`config.mk`:
```
export PLATFORM = ihp-sg13g2
export DESIGN_NAME = reflet_mem_bridge_flat
export DESIGN_NICKNAME = d
export VERILOG_FILES = /design/src/rtl/reflet_mem_bridge_if.sv /design/src/rtl/reflet_mem_bridge.sv /design/src/flat_wrapper.sv
export SDC_FILE = /design/constraint.sdc
export NUM_CORES = 1
export LEC_CHECK = 0
export ABC_AREA = 1
export BUFFER_PORTS_ARGS = -buffer_cell sg13g2_buf_1
export CAP_MARGIN = 5
export CORE_MARGIN = 25
export CORE_UTILIZATION = 33
export CTS_CLUSTER_DIAMETER = 60
export DETAILED_ROUTE_END_ITERATION = 16
export HOLD_SLACK_MARGIN = 0.05
export RECOVER_POWER = 50
export SYNTH_ARGS = -nofsm -noshare
export SYNTH_HDL_FRONTEND = slang
export SYNTH_SLANG_ARGS = --single-unit
```
`constraint.sdc`:
```
create_clock -name clk -period 1.1 [get_ports clk]
set_input_delay 0.275 -clock clk [delete_from_list [all_inputs] [get_ports clk]]
set_output_delay 0.275 -clock clk [all_outputs]
set_load 0.05 [all_outputs]
```
`src/rtl/reflet_mem_bridge_if.sv`:
```
// rtl/reflet_mem_bridge_if.sv - req/ack word-memory bus between the bridge and external memory
//
// Purpose: groups the external memory handshake into one bundle.
// Ports (signals):
//   mem_req    request, held until mem_ack is sampled
//   mem_we     1 = write, 0 = read; valid while mem_req is high
//   mem_addr   word address
//   mem_wdata  write data
//   mem_rdata  read data, valid with mem_ack on a read
//   mem_ack    one-cycle completion pulse
// Modports: master = bridge side, slave = memory side.
interface reflet_mem_bridge_if #(
    parameter int wordsize = 16
);
    logic                mem_req;
    logic                mem_we;
    logic [wordsize-1:0] mem_addr;
    logic [wordsize-1:0] mem_wdata;
    logic [wordsize-1:0] mem_rdata;
    logic                mem_ack;

    modport master (
        output mem_req,
        output mem_we,
        output mem_addr,
        output mem_wdata,
        input  mem_rdata,
        input  mem_ack
    );

    modport slave (
        input  mem_req,
        input  mem_we,
        input  mem_addr,
        input  mem_wdata,
        output mem_rdata,
        output mem_ack
    );
endinterface

```
`src/rtl/reflet_mem_bridge.sv`:
```
// rtl/reflet_mem_bridge.sv - CPU RAM-port responder over a slow req/ack word memory
//
// Purpose: serves the CPU address unit's RAM port from an external word memory,
// stalling the CPU via cpu_enable while an access is outstanding, and keeps a
// one-word read buffer so repeated reads of the same word cost no wait cycles.
// Ports:
//   clk           clock
//   reset         synchronous, active-low reset
//   cpu_addr      byte address from the CPU
//   cpu_data_out  full word to write (byte merging done by the CPU)
//   cpu_write_en  write strobe, held while the CPU is stalled
//   cpu_data_in   word containing cpu_addr (buffer contents)
//   cpu_enable    CPU clock enable
//   mem           external memory bus (master side)
//   bus_error     one-cycle pulse when an access times out
module reflet_mem_bridge #(
    parameter int wordsize = 16,
    parameter int timeout  = 64
) (
    input  logic                       clk,
    input  logic                       reset,
    input  logic [wordsize-1:0]        cpu_addr,
    input  logic [wordsize-1:0]        cpu_data_out,
    input  logic                       cpu_write_en,
    output logic [wordsize-1:0]        cpu_data_in,
    output logic                       cpu_enable,
    reflet_mem_bridge_if.master        mem,
    output logic                       bus_error
);
    localparam int byte_bits = $clog2(wordsize / 8);
    localparam int cnt_w     = (timeout > 1) ? $clog2(timeout) : 1;

    typedef enum logic [1:0] {
        IDLE  = 2'd0,
        READ  = 2'd1,
        WRITE = 2'd2
    } state_t;

    state_t              state;
    state_t              state_nxt;
    logic [wordsize-1:0] word_index;
    logic [wordsize-1:0] buf_tag;
    logic                buf_valid;
    logic                wr_done;
    logic                hit;
    logic                timed_out;
    logic [cnt_w-1:0]    tcnt;

    assign word_index = cpu_addr >> byte_bits;
    assign hit        = buf_valid && (word_index == buf_tag);

    // An ack in the same cycle wins over the timeout; callers test mem_ack first.
    assign timed_out  = (timeout != 0) && (tcnt == cnt_w'(timeout - 1));

    // State register
    always_ff @(posedge clk) begin
        if (!reset) begin
            state <= IDLE;
        end else begin
            state <= state_nxt;
        end
    end

    // Next-state logic; a pending write takes priority over a read miss.
    always_comb begin
        state_nxt = state;
        case (state)
            IDLE: begin
                if (cpu_write_en) begin
                    if (!wr_done) begin
                        state_nxt = WRITE;
                    end
                end else if (!hit) begin
                    state_nxt = READ;
                end
            end
            READ, WRITE: begin
                if (mem.mem_ack || timed_out) begin
                    state_nxt = IDLE;
                end
            end
            default: state_nxt = IDLE;
        endcase
    end

    // Output logic: the CPU only advances from IDLE once its access is satisfied.
    always_comb begin
        cpu_enable = 1'b0;
        if (state == IDLE) begin
            cpu_enable = cpu_write_en ? wr_done : hit;
        end
    end

    // Datapath registers: request, buffer, write-done flag and timeout counter.
    always_ff @(posedge clk) begin
        if (!reset) begin
            mem.mem_req   <= 1'b0;
            mem.mem_we    <= 1'b0;
            mem.mem_addr  <= '0;
            mem.mem_wdata <= '0;
            cpu_data_in   <= '0;
            buf_tag       <= '0;
            buf_valid     <= 1'b0;
            wr_done       <= 1'b0;
            bus_error     <= 1'b0;
            tcnt          <= '0;
        end else begin
            bus_error <= 1'b0;
            case (state)
                IDLE: begin
                    // Counter is parked at zero so every access starts fresh.
                    tcnt <= '0;
                    if (cpu_write_en) begin
                        if (wr_done) begin
                            // CPU consumes the finished write this cycle.
                            wr_done <= 1'b0;
                        end else begin
                            mem.mem_addr  <= word_index;
                            mem.mem_wdata <= cpu_data_out;
                            mem.mem_we    <= 1'b1;
                            mem.mem_req   <= 1'b1;
                        end
                    end else if (!hit) begin
                        mem.mem_addr <= word_index;
                        mem.mem_we   <= 1'b0;
                        mem.mem_req  <= 1'b1;
                    end
                end
                READ: begin
                    if (mem.mem_ack) begin
                        mem.mem_req <= 1'b0;
                        buf_tag     <= mem.mem_addr;
                        buf_valid   <= 1'b1;
                        cpu_data_in <= mem.mem_rdata;
                    end else if (timed_out) begin
                        // Aborted read returns all ones and is cached so the
                        // CPU is not stuck re-fetching a dead address.
                        mem.mem_req <= 1'b0;
                        bus_error   <= 1'b1;
                        buf_tag     <= mem.mem_addr;
                        buf_valid   <= 1'b1;
                        cpu_data_in <= '1;
                    end else begin
                        tcnt <= tcnt + 1'b1;
                    end
                end
                WRITE: begin
                    if (mem.mem_ack || timed_out) begin
                        mem.mem_req <= 1'b0;
                        wr_done     <= 1'b1;
                        bus_error   <= !mem.mem_ack;
                        // Keep the buffer coherent with a successful write to its word.
                        if (mem.mem_ack && buf_valid && (mem.mem_addr == buf_tag)) begin
                            cpu_data_in <= mem.mem_wdata;
                        end
                    end else begin
                        tcnt <= tcnt + 1'b1;
                    end
                end
                default: begin
                    mem.mem_req <= 1'b0;
                end
            endcase
        end
    end
endmodule

```
`src/flat_wrapper.sv`:
```
// flat-port wrapper written by rule: the top's interface ports become plain ports
module reflet_mem_bridge_flat 
#(
    parameter int wordsize = 16,
    parameter int timeout  = 64
)
  (clk, reset, cpu_addr, cpu_data_out, cpu_write_en, cpu_data_in, cpu_enable, bus_error, mem_mem_req, mem_mem_we, mem_mem_addr, mem_mem_wdata, mem_mem_rdata, mem_mem_ack);
  reflet_mem_bridge_if #(.wordsize(wordsize)) mem_i ();
  input  logic clk;
  input  logic reset;
  input  logic [wordsize-1:0] cpu_addr;
  input  logic [wordsize-1:0] cpu_data_out;
  input  logic cpu_write_en;
  output logic [wordsize-1:0] cpu_data_in;
  output logic cpu_enable;
  output logic bus_error;
  output wire logic [$bits(mem_i.mem_req)-1:0] mem_mem_req;
  output wire logic [$bits(mem_i.mem_we)-1:0] mem_mem_we;
  output wire logic [$bits(mem_i.mem_addr)-1:0] mem_mem_addr;
  output wire logic [$bits(mem_i.mem_wdata)-1:0] mem_mem_wdata;
  input wire logic [$bits(mem_i.mem_rdata)-1:0] mem_mem_rdata;
  input wire logic [$bits(mem_i.mem_ack)-1:0] mem_mem_ack;
  assign mem_mem_req = mem_i.mem_req;
  assign mem_mem_we = mem_i.mem_we;
  assign mem_mem_addr = mem_i.mem_addr;
  assign mem_mem_wdata = mem_i.mem_wdata;
  assign mem_i.mem_rdata = mem_mem_rdata;
  assign mem_i.mem_ack = mem_mem_ack;
  reflet_mem_bridge #(.wordsize(wordsize), .timeout(timeout)) u_core (.clk(clk), .reset(reset), .cpu_addr(cpu_addr), .cpu_data_out(cpu_data_out), .cpu_write_en(cpu_write_en), .cpu_data_in(cpu_data_in), .cpu_enable(cpu_enable), .mem(mem_i), .bus_error(bus_error));
endmodule
```
Word-level counts from Yosys, hierarchy flattened
Cells that the tools add are included.

Bitwise operators: 1. $mul: 0. Shift operators: 0. Equal/unequal tests: 17. Multiplexer cells: 39. Divide/modulo/power cells: 0. Reductions and logical operators: 19. Add/subtract/negate cells: 1. Magnitude comparators: 0.

Operators with widths (number): 2-to-1 mux 16 bit (9); one-hot mux 16 bit (2 select lines) (1); 2-to-1 mux 6 bit (3); one-hot mux 6 bit (3 select lines) (1); 2-to-1 mux 1 bit (17); equality test 15 x 16 -> 1 bit (1); equality test 16 bit (1); != test 2 bit, second input constant (6); AND reduction 3 bit (4); AND reduction 4 bit (3); 2-to-1 mux 2 bit (4); adder 6 x 1 -> 6 bit, second input constant (1); equality test 6 bit, second input constant (1); != test 2 x 1 -> 1 bit, second input constant (3); != test 3 bit, second input constant (2); nonzero test 2 bit (3); one-hot mux 1 bit (2 select lines) (2); one-hot mux 2 bit (2 select lines) (1); logical AND 1 bit (3); != test 3 x 2 -> 1 bit, second input constant (1); one-hot mux 1 bit (3 select lines) (1); nonzero test 3 bit (1); equality test 2 x 1 -> 1 bit, second input constant (1); equality test 2 bit, second input constant (1); other kinds (6) (6).

RAM bits: 0. Register bits after elaboration: 77. ROM bits: 0. Input port bits: 52. Latch bits: 0. Word-level logic and storage cells: 88. Memories: 0. Output and inout port bits: 52.

Depth between registers and ports, before layout
Gate-level depths: netlist of run 1.

Depth in word-level cells: 5. Depth in mapped cells: 12. Depth with buffers taken out: 11.

Worst setup path after synthesis of run 1
No wires, ideal clock.

Path type: register -> register. From: register u_core.mem.mem_addr[0] (netlist name). To: register u_core.cpu_data_in[1]. Library setup time: 127 ps. Required time: 973 ps. Arrival: 1093 ps. Setup slack: -121 ps. Path buffers: 1. Clock period less this slack: 1221 ps. Stages on the path, launching flop included: 10. Path through: dfrbpq_1 nor2_1 nor4_1 nand2_1 nor2_1 nand2_2 nand2_2 buf_8 nand2b_2 a21oi_2.

Longest elaborated chain between the ends: 4.

RTL lines: equality test 16 bit (line reflet_mem_bridge.sv:153) `if (mem.mem_ack && buf_valid && (mem.mem_addr == buf_tag)) begin`; logical AND 1 bit (line reflet_mem_bridge.sv:153); != test 2 x 1 -> 1 bit (no line); AND reduction 4 bit (no line); end signal: assignment (line reflet_mem_bridge.sv:134) `cpu_data_in <= mem.mem_rdata;`; end signal: assignment (line reflet_mem_bridge.sv:154) `cpu_data_in <= mem.mem_wdata;`; end: declaration (line reflet_mem_bridge.sv:25) `output logic [wordsize-1:0] cpu_data_in,`.

Every way passes these cells. A chain may end at the register's enable or synchronous reset.

Worst setup path in the final report of run 1
From: register u_core.buf_tag[14]. To: output port cpu_enable.

Longest elaborated chain between the ends: 4.

RTL lines: start: declaration (line reflet_mem_bridge.sv:42) `logic [wordsize-1:0] buf_tag;`; start signal: assignment (line reflet_mem_bridge.sv:132) `buf_tag <= mem.mem_addr;`; start signal: assignment (line reflet_mem_bridge.sv:140) `buf_tag <= mem.mem_addr;`; equality test 15 x 16 -> 1 bit (line reflet_mem_bridge.sv:50) `assign hit = buf_valid && (word_index == buf_tag);`; logical AND 1 bit (line reflet_mem_bridge.sv:50); 2-to-1 mux 1 bit (line reflet_mem_bridge.sv:90) `cpu_enable = cpu_write_en ? wr_done : hit;`; 2-to-1 mux 1 bit (line reflet_mem_bridge.sv:89) `if (state == IDLE) begin`; end: declaration (line flat_wrapper.sv:15) `output logic cpu_enable;`.

Every way passes these cells.

==> summary.md, run 1 <==
| Metric | Value |
|---|---|
| Status | `finished with violations` |
| Failing checks | `max-fanout violations, negative setup slack` |
| Final-report hold violation count | `0` |
| Vias | `4153` |
| Skew final | `0.00675 ns` |
| Post-Route Utilization | `49.5%` |
| H-tree depth | `4` |
| CTS sink cnt | `75` |
| Routed WL | `18700 um` |
| Area Growth Syn to Fin | `46.5%` |
| Peak Freq | `694 MHz` |
| WL per Instance | `22.4 um` |
| CP required | `0.82 ns` |
| Io pins | `104` |
| Yosys top cell area share | `49.2%` |
| RSZ-0062 raised after global routing | `true` |
| Seq/Total Area, Yosys | `49.2%` |
| Core Area | `0.0221 mm2` |
| Minimum clock period after layout | `1.44 ns` |
| Max Buffers Root-to-Sink | `2` |
| Net Sw Frac | `24.4%` |
| Vias in the first global route | `4309` |
| Worst skew pair latency | `0.30 ns` |
| DP Wirelength | `14800 um` |
| Min setup slack post-route | `-0.341 ns` |
| # Max-Cap Violations | `0` |
| Pwr dens | `865 mW/mm2` |
| Vias per cell | `4.97` |
| Pre-Repair DR Iteration Count | `4` |
| Net switching power figure | `0.00231 W` |
| Clock Power Share | `34.4%` |
| Top cell type by total area after synthesis | `dfrbpq_1` |
| Port Buffers | `101` |
| Root Buffer | `buf_8` |
| Yosys warns | `1` |
| Gr ovfl total | `0` |
| Initial antenna violation count | `0` |
| Transition time at the pin with the least slew margin | `0.258 ns` |
| CTS tree | `built` |
| Crit end category | `output pin` |
| Post-synth top flop | `dfrbpq_1` |
| Lkg Pwr | `756 nW` |
| Slew headroom | `89.7%` |
| Flop pwr share | `45.0%` |
| Mapped Area | `0.00747 mm2` |
| Max-fanout violation count | `1` |
| Gr usage total | `6.32%` |
| Nets | `876` |
| Total Power | `0.00947 W` |
| Number of antenna diodes | `0` |
| Average cell area after synthesis | `14.6 um2` |
| # DRC | `0` |
| Num CTS Buffers | `17` |
| Tap cell count | `0` |
| Die area | `0.0402 mm2` |
| Die Y | `200 um` |
| Area contributors post-synth | `dfrbpq_1 49%, a21oi_1 11%, nand2_1 5.8%` |
| Slowest-stage cell, CP | `dfrbpq_2` |
| CP Max Fanout | `3` |
| Cells after Synth | `512` |
| ANT nets after route | `0` |
| Initial DRC Count | `199` |
| #FFs+latches synth | `75` |
| Global-route wire length before repair | `28300 um` |
| Worst Path Arrival | `1.17 ns` |
| Rows | `39` |
| Post-synth cell types | `27` |
| GPL Wtd Cong | `0.580` |
| Max IR drop VDD | `0.0105 V` |
| Clk pin slew, worst setup/hold paths | `0.03 ns` |
| Max-slew violations | `0` |
| Largest net degree at the start of global routing | `17` |
| CP Class | `flip-flop to output pin` |
| Crit-path max cell delay | `0.19 ns` |
| Combinational Power Share | `20.6%` |
| Setup crit start kind | `flip-flop` |
| Die W | `200 um` |
| Starting density of the core | `33.8%` |
| Final period utilization | `131%` |
| Crit-path cells | `inv_1, nand2_1, o21ai_1, nor2_2, nand2_2, nor2_2, nand3_1, nand2_2, buf_8` |
| # setup viols final | `57` |
| Layout cell share with drive strength beyond 1 | `20.3%` |
| Min-Delay Path Class | `primary input to flip-flop` |
| Internal Power | `0.00716 W` |
-- power groups by stage --
stage	Combinational, W	Sequential [W]	Clock [W]
final	0.00195	0.00426	0.00326
after global routing	0.00213	0.00429	0.00341
after CTS	0.00186	0.00426	0.00329
after detailed placement	0.00178	0.00429	0
after global placement	0.00175	0.00427	0
after floorplan	0.000814	0.00462	0
-- flip-flops by register name (all words and copies together) (netlist names) --
signal and count:
u_core.cpu_data_in 16, u_core.mem.mem_wdata 16, u_core.buf_tag 15, u_core.mem.mem_addr 15, u_core.tcnt 6, u_core.state 2, u_core.buf_valid 1, u_core.bus_error 1
u_core.mem.mem_req 1, u_core.mem.mem_we 1, u_core.wr_done 1
-- cell families after synthesis --
group | share of synthesized area [%]
and+or+nand+nor | 20.9
AOI/OAI and AO/OA | 18.4
buffers and inverters | 9.72
DFF | 49.2
xor gates and xnor gates | 1.56
other | 0.194
-- metrics by stage --
step | setup TNS [ns] | std cells | area, um2 | hold slack (ns) | setup WS, ns
2_1_floorplan | -0.186 | 586 | 8100 | 0.271 | -0.0247
3_3_place_gp | -6.67 | 777 | 9600 | 0.282 | -0.240
3_5_place_dp | -7.67 | 777 | 9600 | 0.287 | -0.258
4_1_cts | -4.52 | 831 | 10700 | 0.157 | -0.364
5_1_grt | -12.08 | 836 | 10900 | 0.166 | -0.454
6_report | -5.93 | 836 | 10900 | 0.182 | -0.341
-- worst max-delay path: cells and delay by family, from the launching register on --
| kind | cells | cell delay (ns) |
|---|---|---|
| AO/OA/AOI/OAI | 1 | 0.09 |
| flip-flops | 1 | 0.19 |
| AND/OR/NAND/NOR | 6 | 0.45 |
| buffers and inverters | 2 | 0.14 |
-- area by class of cell --
cell class              instances  area [um2]
clock inverters                 5        27.2
flip-flops and latches         75        3710
repair buffers                247        2210
inverters                      73         415
tie cells                      76         552
clock buffers                  26         815
multi-input cells             334        3210
fillers                      1337       11100
-- cell usage in the layout, fill, tap and decap left out, types with 17 or more instances in the layout --
| cell type | n |
|---|---|
| a21oi_1 | 87 |
| nand2_1 | 52 |
| o21ai_1 | 37 |
| nor2_1 | 22 |
| nand3_1 | 36 |
| dfrbpq_1 | 53 |
| buf_16 | 18 |
| nand2_2 | 17 |
| inv_1 | 70 |
| buf_1 | 199 |
| dfrbpq_2 | 22 |
| buf_2 | 31 |
| tiehi | 75 |
| a21oi_2 | 17 |
-- Yosys cell counts (2+ instances only) --
library cell	count
a21oi_1	93
a21oi_2	11
a22oi_1	3
buf_1	13
buf_2	7
buf_4	3
buf_8	5
dfrbpq_1	75
inv_1	70
inv_2	2
nand2_1	60
nand2_2	9
nand2b_1	14
nand2b_2	10
nand3_1	36
nand4_1	2
nor2_1	36
nor2_2	2
nor2b_1	6
nor3_1	2
nor4_1	5
o21ai_1	37
xor2_1	7
-- repair_timing --
item	in CTS	in global routing
setup buffers	71	10
pin swaps	16	22
hold buffers	0	0
endpoints found under the setup margin	73	81
gates resized for setup	26	44
-- routing by layer --
| layer | vias up | global-route usage [%] | wire length [um] |
|---|---|---|---|
| Metal4 | 0 | 0.0223 | 243 |
| Metal3 | 45 | 10.5 | 8670 |
| Metal1 | 2296 | - | - |
| Metal5 | - | 0 | 0 |
| Metal2 | 1812 | 15.3 | 9790 |
-- final timing paths --
check | startpoint | to | slack [ns] | cells after the start
setup / recovery | u_core.buf_tag[14]$_SDFFE_PN0P_ | cpu_enable | -0.34 | 9
hold / removal | cpu_data_out[11] | u_core.mem.mem_wdata[11]$_SDFFE_PN0P_ | 0.18 | 3
setup reg to reg | u_core.buf_tag[14]$_SDFFE_PN0P_ | u_core.state[1]$_SDFFE_PN0P_ | -0.15 | 12
hold reg to reg | u_core.tcnt[3]$_SDFFE_PN0P_ | u_core.tcnt[3]$_SDFFE_PN0P_ | 0.28 | 2
Power figures use the tool's default switching activity.
==> inputs of run 2 (changes only) <==
==> constraint.sdc (replaced) <==
create_clock -name clk -period 1.2 [get_ports clk]
set_input_delay 0.3 -clock clk [delete_from_list [all_inputs] [get_ports clk]]
set_output_delay 0.3 -clock clk [all_outputs]
set_load 0.05 [all_outputs]
==> summary.md, run 2 (same netlist as run 1, synthesis figures left out) <==
| Metric | Value |
|---|---|
| Status | `finished with violations` |
| Failing checks | `max-fanout violations, negative setup slack` |
| Nets | `844` |
| Transition time at the pin with the least slew margin | `0.250 ns` |
| Max Buffers Root-to-Sink | `2` |
| Num CTS Buffers | `17` |
| Root Buffer | `buf_8` |
| CTS tree | `built` |
| Placed Area | `0.00937 mm2` |
| DP Wirelength | `14500 um` |
| Min setup slack post-route | `-0.282 ns` |
| Min-Delay Path Class | `primary input to flip-flop` |
| Pwr dens | `809 mW/mm2` |
| WL per Instance | `22.4 um` |
| Port Buffers | `101` |
| Largest net degree at the start of global routing | `17` |
| CP required | `0.90 ns` |
| Tap cell count | `0` |
| Lkg Pwr | `776 nW` |
| CP Max Fanout | `3` |
| Vias | `3970` |
| Gr usage total | `6.12%` |
| # DRC | `0` |
| Core Area | `0.0221 mm2` |
| Most frequent cells in the layout | `183 x buf_1, 90 x a21oi_1, 75 x tiehi, 73 x inv_1, 65 x dfrbpq_1` |
| Global-route wire length before repair | `27200 um` |
| Starting density of the core | `33.8%` |
| Placed cells | `760` |
| Finished Cell Area | `0.0106 mm2` |
| Minimum clock period after layout | `1.48 ns` |
| ANT nets after route | `0` |
| Commonest non-fill, non-tap cell in the layout | `buf_1` |
| Gr ovfl total | `0` |
| GPL Wtd Cong | `0.561` |
| CP Class | `flip-flop to output pin` |
| Die Y | `200 um` |
| Total Power | `0.00858 W` |
| Vias per cell | `4.94` |
| Initial DRC Count | `154` |
| Layout cell share with drive strength beyond 1 | `16.4%` |
| Vias in the first global route | `4084` |
| Die W | `200 um` |
| Initial antenna violation count | `0` |
| Die area | `0.0402 mm2` |
| Worst skew pair latency | `0.29 ns` |
| Post-Layout Cell Count | `804` |
| # Max-Cap Violations | `0` |
| Skew final | `0.00604 ns` |
| Final period utilization | `123%` |
| Worst Path Arrival | `1.18 ns` |
| Pre-Repair DR Iteration Count | `4` |
| Rows | `39` |
| Area Growth Syn to Fin | `42.1%` |
| Max-fanout violation count | `1` |
| Routed WL | `18000 um` |
| H-tree depth | `4` |
| Final-report hold violation count | `0` |
| Hold-fix buffers at CTS | `0` |
| # setup viols final | `46` |
| Max IR drop VDD | `0.0181 V` |
| Number of antenna diodes | `0` |
| Slew headroom | `90.0%` |
| Clk pin slew, worst setup/hold paths | `0.03 ns` |
| Io pins | `104` |
| Setup crit start kind | `flip-flop` |
| Crit end category | `output pin` |
| Max-slew violations | `0` |
| RSZ-0062 raised after global routing | `true` |
| CTS sink cnt | `75` |
| Peak Freq | `675 MHz` |
| Largest registers | `u_core.cpu_data_in (16), u_core.mem.mem_wdata (16)` |
## run 2: cell types whose count changed in the layout (fill, tap and decap cells not counted), moves of 4 or more
| cell | change |
|---|---|
| buf_1 | -16 |
| dfrbpq_1 | +12 |
| dfrbpq_2 | -12 |
| buf_2 | -11 |
| buf_4 | -9 |
| buf_8 | +5 |
| nor2_1 | +4 |
| nor2_2 | -4 |
## run 2: layout make-up
| cell class | count | area, um2 |
|---|---|---|
| multi-input combinational | 334 | 3180 |
| inverter | 73 | 410 |
| fill | 1333 | 11500 |
| tie | 76 | 552 |
| timing repair buffer | 215 | 1930 |
| sequential | 75 | 3690 |
| clock inverter | 5 | 27.2 |
| clock buffer | 26 | 815 |
## run 2: metal layers
layer / vias to the layer above / track usage [%] / wire (um)
Metal1: 2232 / - / -
Metal2: 1689 / 14.5 / 9340
Metal3: 49 / 10.4 / 8490
Metal4: 0 / 0 / 177
Metal5: - / 0 / 0
## run 2: power breakdown
part	internal, W	switching (W)	total [W]
clock network	0.00209	0.000888	0.00298
registers	0.00376	0.000124	0.00388
logic	0.000658	0.00106	0.00172
## run 2: metrics by stage
| stage | worst slack (ns) | hold WS (ns) | setup TNS (ns) | util (%) |
|---|---|---|---|---|
| 6_report | -0.282 | 0.205 | -1.97 | 48.1 |
| 3_5_place_dp | -0.203 | 0.287 | -5.28 | 42.4 |
| 4_1_cts | -0.309 | 0.181 | -3.52 | 47.2 |
| 3_3_place_gp | -0.199 | 0.280 | -4.23 | 42.4 |
| 2_1_floorplan | 0.000876 | 0.271 | 0 | - |
| 5_1_grt | -0.377 | 0.188 | -6.69 | 48.1 |
## run 2: worst paths after layout
check	cells after the start	from	to	slack, ns
worst max-delay path	9	u_core.buf_tag[14]$_SDFFE_PN0P_	cpu_enable	-0.28
worst min-delay path	3	cpu_data_out[10]	u_core.mem.mem_wdata[10]$_SDFFE_PN0P_	0.20
worst max register to register	13	u_core.buf_tag[14]$_SDFFE_PN0P_	u_core.mem.mem_addr[10]$_SDFFE_PN0P_	-0.09
worst min register to register	2	u_core.tcnt[1]$_SDFFE_PN0P_	u_core.tcnt[1]$_SDFFE_PN0P_	0.29
## run 2: critical path: stages (launching register included)
cell and delay [ns]:
dfrbpq_2 0.20, inv_1 0.05, nand2_1 0.04, o21ai_1 0.07, nor2_2 0.08, nand2_2 0.06, nor2_2 0.07, nand3_1 0.14
nand2_2 0.08, buf_8 0.10
## run 2: repair_timing
action	in CTS	in global routing
gates resized for setup	29	29
endpoints found under the setup margin	32	70
setup buffers	9	11
pin swaps	6	22
endpoints found under the hold margin	0	0
==> inputs of run 3 (changes only) <==
--- a/config.mk
+++ b/config.mk
@@ -5,14 +5,16 @@
 export SDC_FILE = /design/constraint.sdc
 export NUM_CORES = 1
 export LEC_CHECK = 0
-export ABC_AREA = 1
 export BUFFER_PORTS_ARGS = -buffer_cell sg13g2_buf_1
 export CAP_MARGIN = 5
+export CELL_PAD_IN_SITES_DETAIL_PLACEMENT = 0
+export CELL_PAD_IN_SITES_GLOBAL_PLACEMENT = 1
 export CORE_MARGIN = 25
 export CORE_UTILIZATION = 33
 export CTS_CLUSTER_DIAMETER = 60
 export DETAILED_ROUTE_END_ITERATION = 16
 export HOLD_SLACK_MARGIN = 0.05
+export PLACE_DENSITY_LB_ADDON = 0.1
 export RECOVER_POWER = 50
 export SYNTH_ARGS = -nofsm -noshare
 export SYNTH_HDL_FRONTEND = slang
==> summary.md, run 3 <==
| Metric | Value |
|---|---|
| Most common cell in the netlist | `dfrbpq_1` |
| Finished Cell Area | `0.0106 mm2` |
| Fill count | `1474` |
| Starting density of the core | `33.6%` |
| Clk pin slew, worst setup/hold paths | `0.03 ns` |
| Status | `finished with violations` |
| Placed Area | `0.00960 mm2` |
| Peak Freq | `623 MHz` |
| Initial DRC Count | `138` |
| Post-Layout Cell Count | `753` |
| Most frequent cells in the layout | `200 x buf_1, 75 x tiehi, 62 x dfrbpq_1, 41 x nand2_1, 41 x nor3_1` |
| Average cell area after synthesis | `16.8 um2` |
| Transition time at the pin with the least slew margin | `0.253 ns` |
| Area contributors post-synth | `dfrbpq_1 47%, mux2_1 7.3%, xnor2_1 5.2%` |
| Vias | `3834` |
| CTS sink cnt | `75` |
| Max Buffers Root-to-Sink | `2` |
| Num CTS Buffers | `17` |
| Largest net degree at the start of global routing | `17` |
| Reg area | `0.00370 mm2` |
| Largest registers | `u_core.cpu_data_in (16), u_core.mem.mem_wdata (16)` |
| Layout cell share with drive strength beyond 1 | `9.83%` |
| Tap cell count | `0` |
| DP Wirelength | `15300 um` |
| #FFs+latches synth | `75` |
| CP required | `0.90 ns` |
| Post-synth cell types | `31` |
| CTS tree | `built` |
| Worst Path Arrival | `1.31 ns` |
| Rows | `40` |
| Cells after Synth | `460` |
| Slew headroom | `89.9%` |
| # Max-Cap Violations | `0` |
| GPL Wtd Cong | `0.538` |
| Post-synth top flop | `dfrbpq_1` |
| Yosys warns | `1` |
| ANT nets after route | `0` |
| Die W | `203 um` |
| Gr ovfl total | `0` |
| # setup viols final | `32` |
| Pwr dens | `721 mW/mm2` |
| Yosys top cell area share | `47.4%` |
| Initial antenna violation count | `0` |
| Nets | `792` |
| H-tree depth | `4` |
| Seq/Total Area, Yosys | `47.4%` |
| Area of the multi-input gates | `0.00352 mm2` |
| Routed WL | `18700 um` |
| Io pins | `104` |
| Vias in the first global route | `4220` |
| Placed cells | `713` |
| Root Buffer | `buf_8` |
| Lkg Pwr | `824 nW` |
| Setup TNS | `-3.80 ns` |
| Final-report hold violation count | `0` |
| WL per Instance | `24.8 um` |
| Top cell type by total area after synthesis | `dfrbpq_1` |
| Die Y | `203 um` |
| Final period utilization | `134%` |
| Failing checks | `max-fanout violations, negative setup slack` |
| CP Max Fanout | `2` |
| WHS | `0.162 ns` |
| Pre-Repair DR Iteration Count | `6` |
| Global-route wire length before repair | `29000 um` |
| Vias per cell | `5.09` |
| Max-fanout violation count | `1` |
| Reg-to-reg slack, setup | `-0.21 ns` |
| Hold-fix buffers at CTS | `0` |
| Core Area | `0.0231 mm2` |
| Commonest non-fill, non-tap cell in the layout | `buf_1` |
| Min setup slack post-route | `-0.406 ns` |
| Skew final | `0.00440 ns` |
| Number of antenna diodes | `0` |
| Minimum clock period after layout | `1.61 ns` |
| CP Class | `flip-flop to output pin` |
| Worst skew pair latency | `0.30 ns` |
| RSZ-0062 raised after global routing | `true` |
| Placement Setup Slack | `-0.369 ns` |
| Die area | `0.0413 mm2` |
| Crit end category | `output pin` |
| # DRC | `0` |
| Most frequent cells after synthesis | `75 x dfrbpq_1, 41 x nand2_1, 41 x nor3_1` |
| Setup crit start kind | `flip-flop` |
| Mapped Area | `0.00775 mm2` |
| Max-slew violations | `0` |
| Area Growth Syn to Fin | `37.0%` |
| Port Buffers | `101` |
| Max IR drop VDD | `0.0445 V` |
| Gr usage total | `6.25%` |
| Min-Delay Path Class | `primary input to flip-flop` |
-- run 3: kinds of logic after synthesis --
group                     after synthesis  share of synthesized area, %
muxes                                  31                          7.26
and+or+nand+nor                       200                          22.6
buffers and inverters                  47                          7.12
other                                   2                         0.187
xor gates and xnor gates               30                          5.62
AOI/OAI and AO/OA                      75                          9.81
DFF                                    75                          47.4
-- run 3: per-layer routing --
layer | track usage (%) | wire length, um | vias to the layer above
Metal5 | 0 | 0 | -
Metal4 | 0 | 127 | 0
Metal3 | 9.93 | 8140 | 25
Metal2 | 15.7 | 10400 | 1666
Metal1 | - | - | 2143
-- run 3: worst max-delay path, cell delays in order, from the launching register on --
cell and delay, ns:
dfrbpq_1 0.18, xnor2_1 0.14, nand4_1 0.17, or4_1 0.21, o21ai_1 0.09, and2_2 0.12
buf_8 0.09
-- run 3: final cells by class --
class / instances / area share [%]
Sequential cell: 75 / 34.8
Multi-Input combinational cell: 336 / 33.2
Timing Repair Buffer: 227 / 18.4
Clock buffer: 27 / 7.74
Tie cell: 76 / 5.20
Inverter: 7 / 0.410
Clock inverter: 5 / 0.256
-- run 3: through the flow --
stage	utilization (%)	power, W
detailed placement	41.6	0.00467
floorplan	-	0.00433
global placement	41.6	0.00466
global route	46.0	0.00797
CTS	45.8	0.00774
finish	46.0	0.00765
-- run 3: power by group --
group / switching, W / total, W / internal [W]
sequential: 0.0000615 / 0.00364 / 0.00358
combinational: 0.000626 / 0.000999 / 0.000373
clock: 0.000906 / 0.00301 / 0.00210
-- run 3: repair_timing --
action,CTS,global route
setup buffers,6,5
pin swaps,12,13
resized for setup,18,6
setup endpoints to repair,47,50
-- run 3: worst paths after layout --
check,start,to,cells after the start
worst max-delay path,u_core.buf_tag[2]$_SDFFE_PN0P_,cpu_enable,6
worst min register to register,u_core.tcnt[1]$_SDFFE_PN0P_,u_core.tcnt[1]$_SDFFE_PN0P_,2
worst min-delay path,cpu_data_out[3],u_core.mem.mem_wdata[3]$_SDFFE_PN0P_,3
worst max register to register,u_core.buf_tag[2]$_SDFFE_PN0P_,u_core.mem.mem_addr[1]$_SDFFE_PN0P_,7
